### src/rtl/vga_sync.sv
// 640x480@60 Hz VGA timing generator running on the 25 MHz pixel clock.
// All outputs are registered decodes of the h/v counters, so they stay mutually aligned.
module vga_sync #(
    parameter int H_ACTIVE  = 640,
    parameter int H_FP      = 16,
    parameter int H_SYNC    = 96,
    parameter int H_BP      = 48,
    parameter int V_ACTIVE  = 480,
    parameter int V_FP      = 10,
    parameter int V_SYNC    = 2,
    parameter int V_BP      = 33,
    parameter int HSYNC_POL = 0,
    parameter int VSYNC_POL = 0,
    parameter int CNT_W     = 10
) (
    input  logic             clk_25,
    input  logic             rst_n,
    output logic             hsync,
    output logic             vsync,
    output logic             de,
    output logic [CNT_W-1:0] pix_x,
    output logic [CNT_W-1:0] pix_y,
    output logic             line_start,
    output logic             frame_start,
    output logic             vblank
);

    localparam int H_TOTAL = H_ACTIVE + H_FP + H_SYNC + H_BP;
    localparam int V_TOTAL = V_ACTIVE + V_FP + V_SYNC + V_BP;

    localparam logic [CNT_W-1:0] H_LAST   = CNT_W'(H_TOTAL - 1);
    localparam logic [CNT_W-1:0] V_LAST   = CNT_W'(V_TOTAL - 1);
    localparam logic [CNT_W-1:0] H_ACT    = CNT_W'(H_ACTIVE);
    localparam logic [CNT_W-1:0] V_ACT    = CNT_W'(V_ACTIVE);
    localparam logic [CNT_W-1:0] HS_START = CNT_W'(H_ACTIVE + H_FP);
    localparam logic [CNT_W-1:0] HS_END   = CNT_W'(H_ACTIVE + H_FP + H_SYNC);
    localparam logic [CNT_W-1:0] VS_START = CNT_W'(V_ACTIVE + V_FP);
    localparam logic [CNT_W-1:0] VS_END   = CNT_W'(V_ACTIVE + V_FP + V_SYNC);

    localparam logic HS_ON = (HSYNC_POL != 0);
    localparam logic VS_ON = (VSYNC_POL != 0);

    logic [CNT_W-1:0] h_cnt;
    logic [CNT_W-1:0] v_cnt;
    logic             h_wrap;
    logic             v_wrap;

    function automatic logic in_hsync(input logic [CNT_W-1:0] h);
        return (h >= HS_START) && (h < HS_END);
    endfunction

    function automatic logic in_vsync(input logic [CNT_W-1:0] v);
        return (v >= VS_START) && (v < VS_END);
    endfunction

    function automatic logic visible(input logic [CNT_W-1:0] h, input logic [CNT_W-1:0] v);
        return (h < H_ACT) && (v < V_ACT);
    endfunction

    assign h_wrap = (h_cnt == H_LAST);
    assign v_wrap = (v_cnt == V_LAST);

    // Counters advance and the current (h_cnt, v_cnt) point is decoded into the output registers.
    always_ff @(posedge clk_25) begin
        if (!rst_n) begin
            h_cnt       <= '0;
            v_cnt       <= '0;
            pix_x       <= '0;
            pix_y       <= '0;
            de          <= 1'b0;
            line_start  <= 1'b0;
            frame_start <= 1'b0;
            vblank      <= 1'b0;
            hsync       <= ~HS_ON;
            vsync       <= ~VS_ON;
        end else begin
            h_cnt <= h_wrap ? '0 : h_cnt + CNT_W'(1);
            if (h_wrap) begin
                v_cnt <= v_wrap ? '0 : v_cnt + CNT_W'(1);
            end
            pix_x       <= h_cnt;
            pix_y       <= v_cnt;
            de          <= visible(h_cnt, v_cnt);
            line_start  <= (h_cnt == '0);
            frame_start <= (h_cnt == '0) && (v_cnt == '0);
            vblank      <= (v_cnt >= V_ACT);
            hsync       <= in_hsync(h_cnt) ? HS_ON : ~HS_ON;
            // vsync depends only on the line number, so it flips together with pix_x returning to 0
            vsync       <= in_vsync(v_cnt) ? VS_ON : ~VS_ON;
        end
    end

endmodule

### config.mk
export PLATFORM = ihp-sg13g2
export DESIGN_NAME = vga_sync
export DESIGN_NICKNAME = d
export VERILOG_FILES = /design/src/rtl/vga_sync.sv
export SDC_FILE = /design/constraint.sdc
export NUM_CORES = 1
export LEC_CHECK = 0
export BUFFER_PORTS_ARGS = -buffer_cell sg13g2_buf_1
export CORE_AREA = 35 35 137 140
export DETAILED_ROUTE_END_ITERATION = 10
export DIE_AREA = 0 0 172 175
export PLACE_DENSITY = 0.58
export SLEW_MARGIN = 20
export SYNTH_ARGS = -nofsm -noshare
export SYNTH_HDL_FRONTEND = slang
export SYNTH_SLANG_ARGS = --single-unit
### constraint.sdc
create_clock -name clk_25 -period 2.1 [get_ports clk_25]
set_input_delay 0.21 -clock clk_25 [delete_from_list [all_inputs] [get_ports clk_25]]
set_output_delay 0.21 -clock clk_25 [all_outputs]
set_load 0.01 [all_outputs]
# Word level (Yosys, flattened, before mapping)
# Index checks and enable logic that the tools add are counted.
word_totals:
  reg_bits: 46
  in_bits: 2
  out_inout_bits: 26
  word_cells: 32
classes:
  n_addsub: 2
  n_lt_le_gt_ge: 7
  n_eq_ne: 2
  muxes: 3
  bitwise: 1
  n_reduce_logical: 7
ops:
  columns: ["cell", "count"]
  rows:
  - ["10-bit by 1-bit adder with 10-bit output (second input constant)", 2]
  - ["10-bit == test (second input constant)", 2]
  - ["10-bit by 9-bit greater-or-equal comparator with 1-bit output (second input constant)", 2]
  - ["10-bit zero test", 2]
  - ["10-bit less-than comparator (second input constant)", 2]
  - ["10-bit by 9-bit less-than comparator with 1-bit output (second input constant)", 2]
  - ["10-bit greater-or-equal comparator (second input constant)", 1]
  - ["10-bit two-way mux", 1]
  - ["1-bit logical AND", 4]
  - ["1-bit two-way mux", 2]
  - ["2-bit OR reduction", 1]
  - ["1-bit inverter", 1]

# Logic depth before layout (Yosys ltp)
# Gate-level depths: netlist of run 1.
logic_depth:
  word_depth: 3
  mapped_depth: 6

# Worst setup path before layout of run 1
# Ideal clock, no wire load.
synth_path:
  path_type: "register -> register"
  start: "register h_cnt[1]"
  end: "register v_cnt[4]"
  setup_time_ps: 122
  arrival_ps: 1005
  t_required_ps: 1978
  path_slack_ps: 973
  stages_incl_launch_ff: 6
  n_path_buf: 1
  path_cell_list: "dfrbpq_1 and4_1 buf_8 nand4_1 nor3_2 mux2_1"
synth_via:
  elab_chain_cells: 1
synth_rtl:
  columns: ["element", "line", "text"]
  rows:
  - ["start, declared", "43", "logic [CNT_W-1:0] h_cnt;"]
  - ["start signal, assigned", "77", "h_cnt <= h_wrap ? '0 : h_cnt + CNT_W'(1);"]
  - ["10-bit == test", "60", "assign h_wrap = (h_cnt == H_LAST);"]
  - ["end signal, assigned", "79", "v_cnt <= v_wrap ? '0 : v_cnt + CNT_W'(1);"]
  - ["end, declared", "44", "logic [CNT_W-1:0] v_cnt;"]
# No other way between the ends.
# A chain may end at the register's enable or synchronous reset.

# Worst setup path in the final report of run 1
layout_path:
  start: "register h_cnt[0]"
  end: "register v_cnt[8]"
# The elaborated chain is that of the path after synthesis.

==> results.sh, run 1 <==
export IMPL_ant_nets=0
export IMPL_critPathMaxFanout=8
export IMPL_htreeDepth=3
export IMPL_synth_comb_area_leader="simple AND/OR/NAND/NOR gates"
export IMPL_io_pins=28
export IMPL_regArea_sq_um=2250
export IMPL_grt_pass1_wl_mm=8.73
export IMPL_critPathLaunchType="flip-flop"
export IMPL_multi_input_area_sq_um=1130
export IMPL_hold_buffers=0
export IMPL_seq_area_frac_synth=0.642
export IMPL_cts_resized=0
export IMPL_fanout_violations=0
export IMPL_grt_use_total=0.0269
export IMPL_fill_cells=655
export IMPL_synth_simple_gate_area_share=0.222
export IMPL_yosysWarnings=1
export IMPL_netlist_area_leader_share=0.642
export IMPL_synth_most_common_cell="dfrbpq_1"
export IMPL_drtIter0Drc=33
export IMPL_antenna_found_initial=0
export IMPL_hold_viol=0
export IMPL_clock_sinks=46
export IMPL_postCtsSetupBuffers=0
export IMPL_die_h_microns=175
export IMPL_grt_max_degree=9
export IMPL_initial_core_util=0.338
export IMPL_cts_tree="done"
export IMPL_core_area_sq_um=10400
export IMPL_hold_end="h_cnt[9]$_SDFF_PP0_"
export IMPL_clkTransAtPathRegs_ns=0.05
export IMPL_drive_above_1_share=0.0428
export IMPL_yosys_cell_types_count=25
export IMPL_synth_top_cell_by_area="dfrbpq_1"
export IMPL_ys_top_cells_by_area="dfrbpq_1 (64%), nor2_1 (5.6%), and2_1 (3.9%)"
export IMPL_die_x_microns=172
export IMPL_netlist_area_sq_um=3510
export IMPL_dp_cells=246
export IMPL_clock_skew_ns=0.00581
export IMPL_arrival_ns=1.54
export IMPL_yosys_register_bits=46
export IMPL_postSynthCellCount=175
export IMPL_end_kind="flip-flop"
export IMPL_final_max_slew_viol_count=0
export IMPL_ir_drop_v=0.00251
export IMPL_setup_tns_ns=0
export IMPL_synth_xor_area_frac=0.0414
export IMPL_vias=1325
export IMPL_setup_worst_path_start="h_cnt[0]$_SDFF_PP0_"
export IMPL_cts_root_buffer="buf_4"
export IMPL_detail_route_wl_per_cell_microns=21.8
export IMPL_numCtsBuffers=9
export IMPL_grt_overflow=0
export IMPL_rrSetupSlack_ns=0.68
export IMPL_finalNonFillerCells=257
export IMPL_wl_metal4_microns=47
export IMPL_hold_path_startpoint="rst_n"
export IMPL_synth_common_cells="dfrbpq_1 (46), nor2_1 (27), and2_1 (15), inv_1 (9), nand3_1 (9)"
export IMPL_cts_buffer_depth=2
export IMPL_fin_hold_ws_ns=0.224
export IMPL_critPathKind="flip-flop to flip-flop"
export IMPL_r2r_cells=5
export IMPL_relSlewSlack=0.858
export IMPL_yosys_most_used_dff="dfrbpq_1"
export IMPL_rsz0062_at_grt="false"
export IMPL_port_buffers=27
export IMPL_std_cell_rows=27
export IMPL_nets=259
export IMPL_fp_dieArea_sq_um=30100
export IMPL_synth_compound_area_frac=0.0383
export IMPL_cp_required_ns=2.22
export IMPL_regToRegEndpoint="v_cnt[8]$_SDFFE_PN0P_"
export IMPL_syn_avg_cell_area_sq_um=20.1
export IMPL_n_tap_cell=0
export IMPL_powerDensity_nw_per_um2=379
export IMPL_drcViolationCount=0
export IMPL_syn2layout_area_growth_pct=18.2
export IMPL_viasPerCell=5.16
export IMPL_p_leak_nw=402
export IMPL_hold_depth=3
export IMPL_worst_slew_pin_slew_ns=0.355
export IMPL_diodes=0
export IMPL_pre_cts_ws_ns=0.689
export IMPL_rr_startpoint="h_cnt[0]$_SDFF_PP0_"
export IMPL_hold_class="input port to flip-flop"
export IMPL_finalCriticalPeriod_ns=1.42
export IMPL_worst_slack_ns=0.685
export IMPL_routabilityCongestion=0.490
export IMPL_wl_mm=5.59
export IMPL_muxShareOfSynthArea=0.0207
export IMPL_grt_pass1_vias=1351
export IMPL_clk_latency_ns=0.23
export IMPL_route_metal3_wl_mm=2.57
export IMPL_p_total_mw=1.57
export IMPL_drtPass1Iterations=4
export IMPL_setup_viol=0
export IMPL_metal2Wirelength_mm=2.97
export IMPL_status="finished, final reports clean"
export IMPL_period_share=0.674
export IMPL_maxCapViolations=0
export IMPL_fmax_ghz=0.706
export IMPL_hpwl_mm=4.38
-- flip-flops by register name, indices dropped and copies added, names as in the netlist --
| register | flops |
|---|---|
| pix_y | 10 |
| vblank | 1 |
| pix_x | 10 |
| line_start | 1 |
| v_cnt | 10 |
| hsync | 1 |
| h_cnt | 10 |
| vsync | 1 |
| de | 1 |
| frame_start | 1 |
-- cells by family (layout without fill, tap and decap cells) --
logic type / Yosys count / in the layout
xor+xnor: 10 / 10
compound gates: 14 / 14
buf+inv: 16 / 53
simple gates: 84 / 84
flops: 46 / 46
other cells: 1 / 46
mux: 4 / 4
-- through the flow --
step                      area (sq um)  utilization
final                             4150        0.399
after global routing              4150        0.399
after CTS                         4150        0.399
after detailed placement          4010        0.386
after global placement            4010        0.386
after floorplan                   3840            -
-- metal layers --
metal | up-vias | part of all wire | track usage
Metal4 | 0 | 0.0084 | 0
Metal2 | 565 | 0.53 | 0.0649
Metal3 | 8 | 0.46 | 0.0446
Metal5 | - | 0 | 0
Metal1 | 752 | - | -
-- cell type report --
class	instances	area share
clock inverter	2	0.00262
tie	46	0.0805
inverter	9	0.0118
sequential	46	0.543
timing repair buffer	33	0.0577
multi-input combinational	112	0.273
clock buffer	9	0.0315
-- cells in the final DEF (no fill, tap or decap) --
master,Yosys,layout
a21oi_1,4,4
a221oi_1,1,1
a22oi_1,1,1
and2_1,15,15
and3_1,1,1
and4_1,5,5
buf_1,5,33
buf_4,0,9
dfrbpq_1,46,46
inv_1,9,11
mux2_1,4,4
nand2_1,6,6
nand3_1,9,9
nand4_1,5,5
nor2_1,27,27
nor3_1,4,4
nor3_2,2,2
nor4_1,4,4
o21ai_1,8,8
or2_1,2,2
or3_1,4,4
tiehi,1,46
xnor2_1,5,5
xor2_1,5,5
-- how the worst max path moves through the flow --
stage | endpoint | slack (ns)
2_1_floorplan | v_cnt[4]$_SDFFE_PN0P_ | 0.97
3_3_place_gp | v_cnt[8]$_SDFFE_PN0P_ | 0.74
3_5_place_dp | v_cnt[8]$_SDFFE_PN0P_ | 0.69
4_1_cts | v_cnt[8]$_SDFFE_PN0P_ | 0.67
5_1_grt | v_cnt[8]$_SDFFE_PN0P_ | 0.58
6_report | v_cnt[8]$_SDFFE_PN0P_ | 0.68
-- worst max-delay path: stages, from the launching register on --
cell and delay (ns):
dfrbpq_1 0.25, and4_1 0.18, buf_1 0.17, nand3_1 0.28, nor4_1 0.23, mux2_1 0.20
-- power by group --
group	total (mW)	internal [mW]	switching, mW
Clock	0.343	0.160	0.182
Sequential	1.19	1.19	0.00477
Combinational	0.0355	0.0104	0.0251
No activity file was read; power rests on OpenSTA's default activity.
==> inputs of run 2 (changes only) <==
- ABC_AREA: not set -> 1
- CORE_AREA: 35 35 137 140 -> 35 35 138 141
- DIE_AREA: 0 0 172 175 -> 0 0 173 176
- clock period: 2.1 -> 1.4 ns (I/O delays scaled with it)
==> results.sh, run 2 <==
export IMPL_status="finished, final reports clean"
export IMPL_fp_dieArea_sq_um=30400
export IMPL_routabilityCongestion=0.485
export IMPL_wl_mm=5.67
export IMPL_netlist_area_sq_um=3590
export IMPL_fmax_ghz=0.851
export IMPL_hold_path_startpoint="rst_n"
export IMPL_grt_pass1_vias=1453
export IMPL_core_area_sq_um=10500
export IMPL_ir_drop_v=0.00530
export IMPL_r2r_cells=7
export IMPL_setup_viol=0
export IMPL_mostFrequentLayoutCells="nand2_1 (50), dfrbpq_1 (46), tiehi (46)"
export IMPL_cts_resized=0
export IMPL_syn_avg_cell_area_sq_um=16.4
export IMPL_viasPerCell=4.70
export IMPL_place_area_sq_um=4120
export IMPL_yosys_most_used_dff="dfrbpq_1"
export IMPL_yosys_register_bits=46
export IMPL_fanout_violations=0
export IMPL_critPathLaunchType="flip-flop"
export IMPL_io_pins=28
export IMPL_die_x_microns=173
export IMPL_drtPass1Iterations=4
export IMPL_grt_use_total=0.0271
export IMPL_arrival_ns=1.25
export IMPL_period_share=0.839
export IMPL_netlist_area_leader_share=0.629
export IMPL_hold_end="line_start$_SDFF_PN0_"
export IMPL_std_cell_rows=27
export IMPL_cts_root_buffer="buf_4"
export IMPL_stdcell_area_sq_um=4260
export IMPL_yosysWarnings=1
export IMPL_yosys_cell_types_count=21
export IMPL_initial_core_util=0.342
export IMPL_syn2layout_area_growth_pct=18.9
export IMPL_rrSetupSlack_ns=0.23
export IMPL_final_max_slew_viol_count=0
export IMPL_clock_sinks=46
export IMPL_end_kind="flip-flop"
export IMPL_cts_tree="done"
export IMPL_setup_tns_ns=0
export IMPL_diodes=0
export IMPL_grt_use_metal4=0
export IMPL_detail_route_wl_per_cell_microns=18.6
export IMPL_synth_top_cell_by_area="dfrbpq_1"
export IMPL_drive_above_1_share=0.0526
export IMPL_hold_buffers=0
export IMPL_finalCriticalPeriod_ns=1.17
export IMPL_ant_nets=0
export IMPL_hpwl_mm=4.62
export IMPL_metal3_usage=0.0410
export IMPL_seq_area_frac_synth=0.629
export IMPL_cts_buffer_depth=2
export IMPL_max_stage_delay_ns=0.22
export IMPL_clock_skew_ns=0.00280
export IMPL_grt_overflow=0
export IMPL_numCtsBuffers=9
export IMPL_hold_depth=3
export IMPL_grt_max_degree=9
export IMPL_htreeDepth=3
export IMPL_critPathMaxFanout=5
export IMPL_die_h_microns=176
export IMPL_powerDensity_nw_per_um2=551
export IMPL_top_usage_layer="Metal2"
export IMPL_synth_most_common_cell="nand2_1"
export IMPL_maxCapViolations=0
export IMPL_hold_viol=0
export IMPL_path_buf_inv=1
export IMPL_drcViolationCount=0
export IMPL_nets=306
export IMPL_synth_common_cells="nand2_1 (50), dfrbpq_1 (46), inv_1 (42), nor2_1 (24), nor3_1 (13)"
export IMPL_rr_startpoint="h_cnt[0]$_SDFF_PP0_"
export IMPL_postCtsSetupBuffers=0
export IMPL_critPathKind="flip-flop to flip-flop"
export IMPL_worst_slew_pin_slew_ns=0.237
export IMPL_mostFrequentLayoutCell="nand2_1"
export IMPL_ys_top_cells_by_area="dfrbpq_1 (63%), nand2_1 (10%), inv_1 (6.4%)"
export IMPL_cp_depth=7
export IMPL_hold_class="input port to flip-flop"
export IMPL_regToRegEndpoint="v_cnt[1]$_SDFFE_PN0P_"
export IMPL_relSlewSlack=0.906
export IMPL_port_buffers=27
export IMPL_p_leak_nw=391
export IMPL_slowest_stage="dfrbpq_1"
export IMPL_postSynthCellCount=219
export IMPL_use_metal2=0.0707
export IMPL_path_cells="nand2_2 > nor3_2 > nand2_2 > nor3_2 > buf_1 > nand2_1 > o21ai_1"
export IMPL_critPathTopFamily="simple AND/OR/NAND/NOR gates"
export IMPL_n_tap_cell=0
export IMPL_rsz0062_at_grt="false"
export IMPL_clk_latency_ns=0.23
export IMPL_drtIter0Drc=40
export IMPL_clkTransAtPathRegs_ns=0.04
export IMPL_cp_required_ns=1.48
export IMPL_antenna_found_initial=0
export IMPL_fin_hold_ws_ns=0.200
export IMPL_grt_pass1_wl_mm=9.02
export IMPL_vias=1429
-- run 2: changes by cell type in the layout (fill, tap and decap cells not counted), moves of 5 or more --
| cell | previous run | this run |
|---|---|---|
| nand2_1 | 6 | 50 |
| inv_1 | 11 | 44 |
| and2_1 | 15 | 0 |
| nor3_1 | 4 | 13 |
| and4_1 | 5 | 0 |
| xor2_1 | 5 | 0 |
-- run 2: worst reg2reg max path: cells and delay by family, from the launching register on --
kind | cells | stage delay, ns
flip-flops | 1 | 0.22
buffers and inverters | 1 | 0.17
AO/OA/AOI/OAI | 1 | 0.07
AND/OR/NAND/NOR | 5 | 0.58
-- run 2: cell families after synthesis --
family,after synthesis,share of synthesized area
buffers and inverters,48,0.0764
DFF,46,0.629
and+or+nand+nor,109,0.251
xor gates and xnor gates,3,0.0121
AOI/OAI and AO/OA,12,0.0304
other,1,0.00202
-- run 2: per-stage QoR --
stage / setup slack, ns / total power [mW] / std cells / utilization
6_report: 0.225 / 2.35 / 304 / 0.407
5_1_grt: 0.115 / 2.44 / 304 / 0.407
4_1_cts: 0.233 / 2.38 / 304 / 0.407
3_5_place_dp: 0.246 / 1.86 / 293 / 0.393
3_3_place_gp: 0.262 / 1.86 / 293 / 0.393
2_1_floorplan: 0.406 / 1.85 / 264 / -
-- run 2: report_power, final --
part           switching (mW)  internal [mW]
clock network           0.267          0.240
logic                  0.0412         0.0133
registers             0.00435           1.78
total                   0.312           2.04
-- run 2: layout make-up --
type                    instances  area, sq um
clock inverters                 2         10.9
inverters                      43          236
clock buffers                   9          131
multi-input cells             124         1050
flip-flops and latches         46         2250
repair buffers                 34          247
tie cells                      46          334
fillers                       700         6220
-- run 2: worst max-delay path by stage --
stage,start,end
after CTS,h_cnt[0]$_SDFF_PP0_,v_cnt[1]$_SDFFE_PN0P_
final,h_cnt[0]$_SDFF_PP0_,v_cnt[1]$_SDFFE_PN0P_
after global routing,h_cnt[0]$_SDFF_PP0_,v_cnt[3]$_SDFFE_PN0P_
after detailed placement,h_cnt[0]$_SDFF_PP0_,v_cnt[3]$_SDFFE_PN0P_
after global placement,h_cnt[0]$_SDFF_PP0_,v_cnt[4]$_SDFFE_PN0P_
after floorplan,h_cnt[0]$_SDFF_PP0_,v_cnt[3]$_SDFFE_PN0P_
-- run 2: routing by layer --
layer,wire length (microns),up-vias
Metal5,0,-
Metal4,122,0
Metal3,2370,23
Metal2,3170,574
Metal1,-,832
==> inputs of run 3 (changes only) <==
- ABC_AREA: 1 -> 0
- CORE_AREA: 35 35 138 141 -> 35 35 137 140
- DIE_AREA: 0 0 173 176 -> 0 0 172 175
- PLACE_DENSITY: 0.58 -> 0.6
- clock period: 1.4 -> 1.05 ns (I/O delays scaled with it)
==> results.sh, run 3 (same netlist as run 1, synthesis figures left out) <==
export IMPL_finalCriticalPeriod_ns=1.05
export IMPL_cts_root_buffer="buf_4"
export IMPL_maxCapViolations=0
export IMPL_grt_max_degree=9
export IMPL_fmax_ghz=0.949
export IMPL_end_kind="flip-flop"
export IMPL_hold_class="input port to flip-flop"
export IMPL_p_leak_nw=382
export IMPL_use_metal2=0.0709
export IMPL_die_x_microns=172
export IMPL_cts_buffer_depth=2
export IMPL_cp_required_ns=1.17
export IMPL_drcViolationCount=0
export IMPL_grt_use_metal4=0
export IMPL_ant_nets=0
export IMPL_violations="setup timing"
export IMPL_n_tap_cell=0
export IMPL_share_comb_of_total_power=0.027
export IMPL_r2r_cells=6
export IMPL_io_pins=28
export IMPL_critPathMaxFanout=4
export IMPL_hpwl_mm=4.66
export IMPL_grt_pass1_vias=1472
export IMPL_ir_drop_v=0.00660
export IMPL_p_int_mw=2.78
export IMPL_drive_above_1_share=0.107
export IMPL_grt_overflow=0
export IMPL_fp_dieArea_sq_um=30100
export IMPL_powerDensity_nw_per_um2=721
export IMPL_port_buffers=27
export IMPL_hold_depth=3
export IMPL_drtPass1Iterations=4
export IMPL_setup_tns_ns=-0.00641
export IMPL_mostFrequentLayoutCell="buf_1"
export IMPL_route_metal3_wl_mm=2.68
export IMPL_metal2Wirelength_mm=3.19
export IMPL_worst_slack_ns=-0.00370
export IMPL_antenna_found_initial=0
export IMPL_sw_frac_of_total=0.140
export IMPL_fanout_violations=0
export IMPL_core_area_sq_um=10400
export IMPL_clkTransAtPathRegs_ns=0.05
export IMPL_worst_slew_pin_slew_ns=0.207
export IMPL_initial_core_util=0.338
export IMPL_fill_cells=641
export IMPL_rsz0062_at_grt="true"
export IMPL_power_switching_mw=0.454
export IMPL_vias=1435
export IMPL_critPathLaunchType="flip-flop"
export IMPL_hold_viol=0
export IMPL_critPathKind="flip-flop to flip-flop"
export IMPL_grt_pass1_wl_mm=9.34
export IMPL_drtIter0Drc=61
export IMPL_arrival_ns=1.17
export IMPL_clk_latency_ns=0.23
export IMPL_viasPerCell=4.93
export IMPL_wl_metal4_microns=69
export IMPL_fin_util=0.433
export IMPL_std_cell_rows=27
export IMPL_die_h_microns=175
export IMPL_cts_tree="done"
export IMPL_routabilityCongestion=0.487
export IMPL_metal3_usage=0.0444
export IMPL_period_share=1.00
export IMPL_status="finished with violations"
export IMPL_detail_route_wl_per_cell_microns=20.4
export IMPL_nets=288
export IMPL_multi_input_area_sq_um=1160
export IMPL_pwr_share_seq=0.736
export IMPL_diodes=0
export IMPL_setup_viol=2
export IMPL_clock_sinks=46
export IMPL_regArea_sq_um=2260
export IMPL_syn2layout_area_growth_pct=28.1
export IMPL_power_share_clock=0.236
export IMPL_wl_mm=5.94
export IMPL_top_usage_layer="Metal2"
export IMPL_relSlewSlack=0.917
export IMPL_numCtsBuffers=9
export IMPL_final_max_slew_viol_count=0
export IMPL_clock_skew_ns=0.00747
export IMPL_htreeDepth=3
export IMPL_grt_use_total=0.0282
export IMPL_mostFrequentLayoutCells="buf_1 (57), tiehi (46), dfrbpq_1 (42)"
## run 3: changes by cell type in the layout (fill, tap and decap cells not counted), moves of 5 or more
cell,delta
nor3_1,-11
buf_2,+6
nand2_1,-45
inv_1,-33
xor2_1,+5
and2_1,+15
buf_1,+23
## run 3: per-stage QoR
| step | worst slack (ns) | hold slack, ns | std cells | power [mW] | area, sq um |
|---|---|---|---|---|---|
| 3_5_place_dp | -0.0741 | 0.294 | 267 | 2.50 | 4210 |
| 2_1_floorplan | -0.0572 | 0.272 | 220 | 2.47 | 3850 |
| 3_3_place_gp | -0.0559 | 0.284 | 267 | 2.50 | 4210 |
| 4_1_cts | -0.0115 | 0.0495 | 286 | 3.28 | 4430 |
| 6_report | -0.00370 | 0.0665 | 291 | 3.24 | 4490 |
| 5_1_grt | -0.0978 | 0.0472 | 291 | 3.35 | 4490 |
## run 3: layout make-up
class,instances,area share
clock inverter,2,0.00242
multi-input combinational,112,0.259
inverter,9,0.0109
tie,46,0.0743
timing repair buffer,62,0.113
sequential,46,0.503
clock buffer,14,0.0371
## run 3: path summary, 6_finish.rpt
kind | end | slack, ns | startpoint
worst max-delay path | v_cnt[3]$_SDFFE_PN0P_ | -0.004 | h_cnt[1]$_SDFF_PP0_
worst min-delay path | h_cnt[0]$_SDFF_PP0_ | 0.07 | rst_n
worst max register to register | v_cnt[3]$_SDFFE_PN0P_ | -0.004 | h_cnt[1]$_SDFF_PP0_
worst min register to register | pix_y[0]$_SDFF_PN0_ | 0.31 | v_cnt[0]$_SDFFE_PN0P_
## run 3: timing repair
action,4_1_cts,5_1_grt
gates resized for setup,3,4
setup endpoints to repair,3,16
pin swaps,8,7
setup buffers,3,5
hold buffers,0,0
## run 3: power by group through the flow
stage	clock network, mW	registers (mW)	logic (mW)
after detailed placement	0	2.42	0.0874
after global routing	0.871	2.38	0.103
after CTS	0.805	2.38	0.0876
after global placement	0	2.42	0.0876
after floorplan	0	2.42	0.0464
final	0.766	2.39	0.0879
## run 3: routing by layer
metal	vias to the layer above	part of all wire
Metal4	0	0.012
Metal1	811	-
Metal5	-	0
Metal3	14	0.45
Metal2	610	0.54
## run 3: critical path: stages (launching register included)
cell	delay, ns
dfrbpq_2	0.19
and4_2	0.22
buf_1	0.09
nand4_1	0.13
o21ai_1	0.15
buf_2	0.12
a21oi_1	0.04
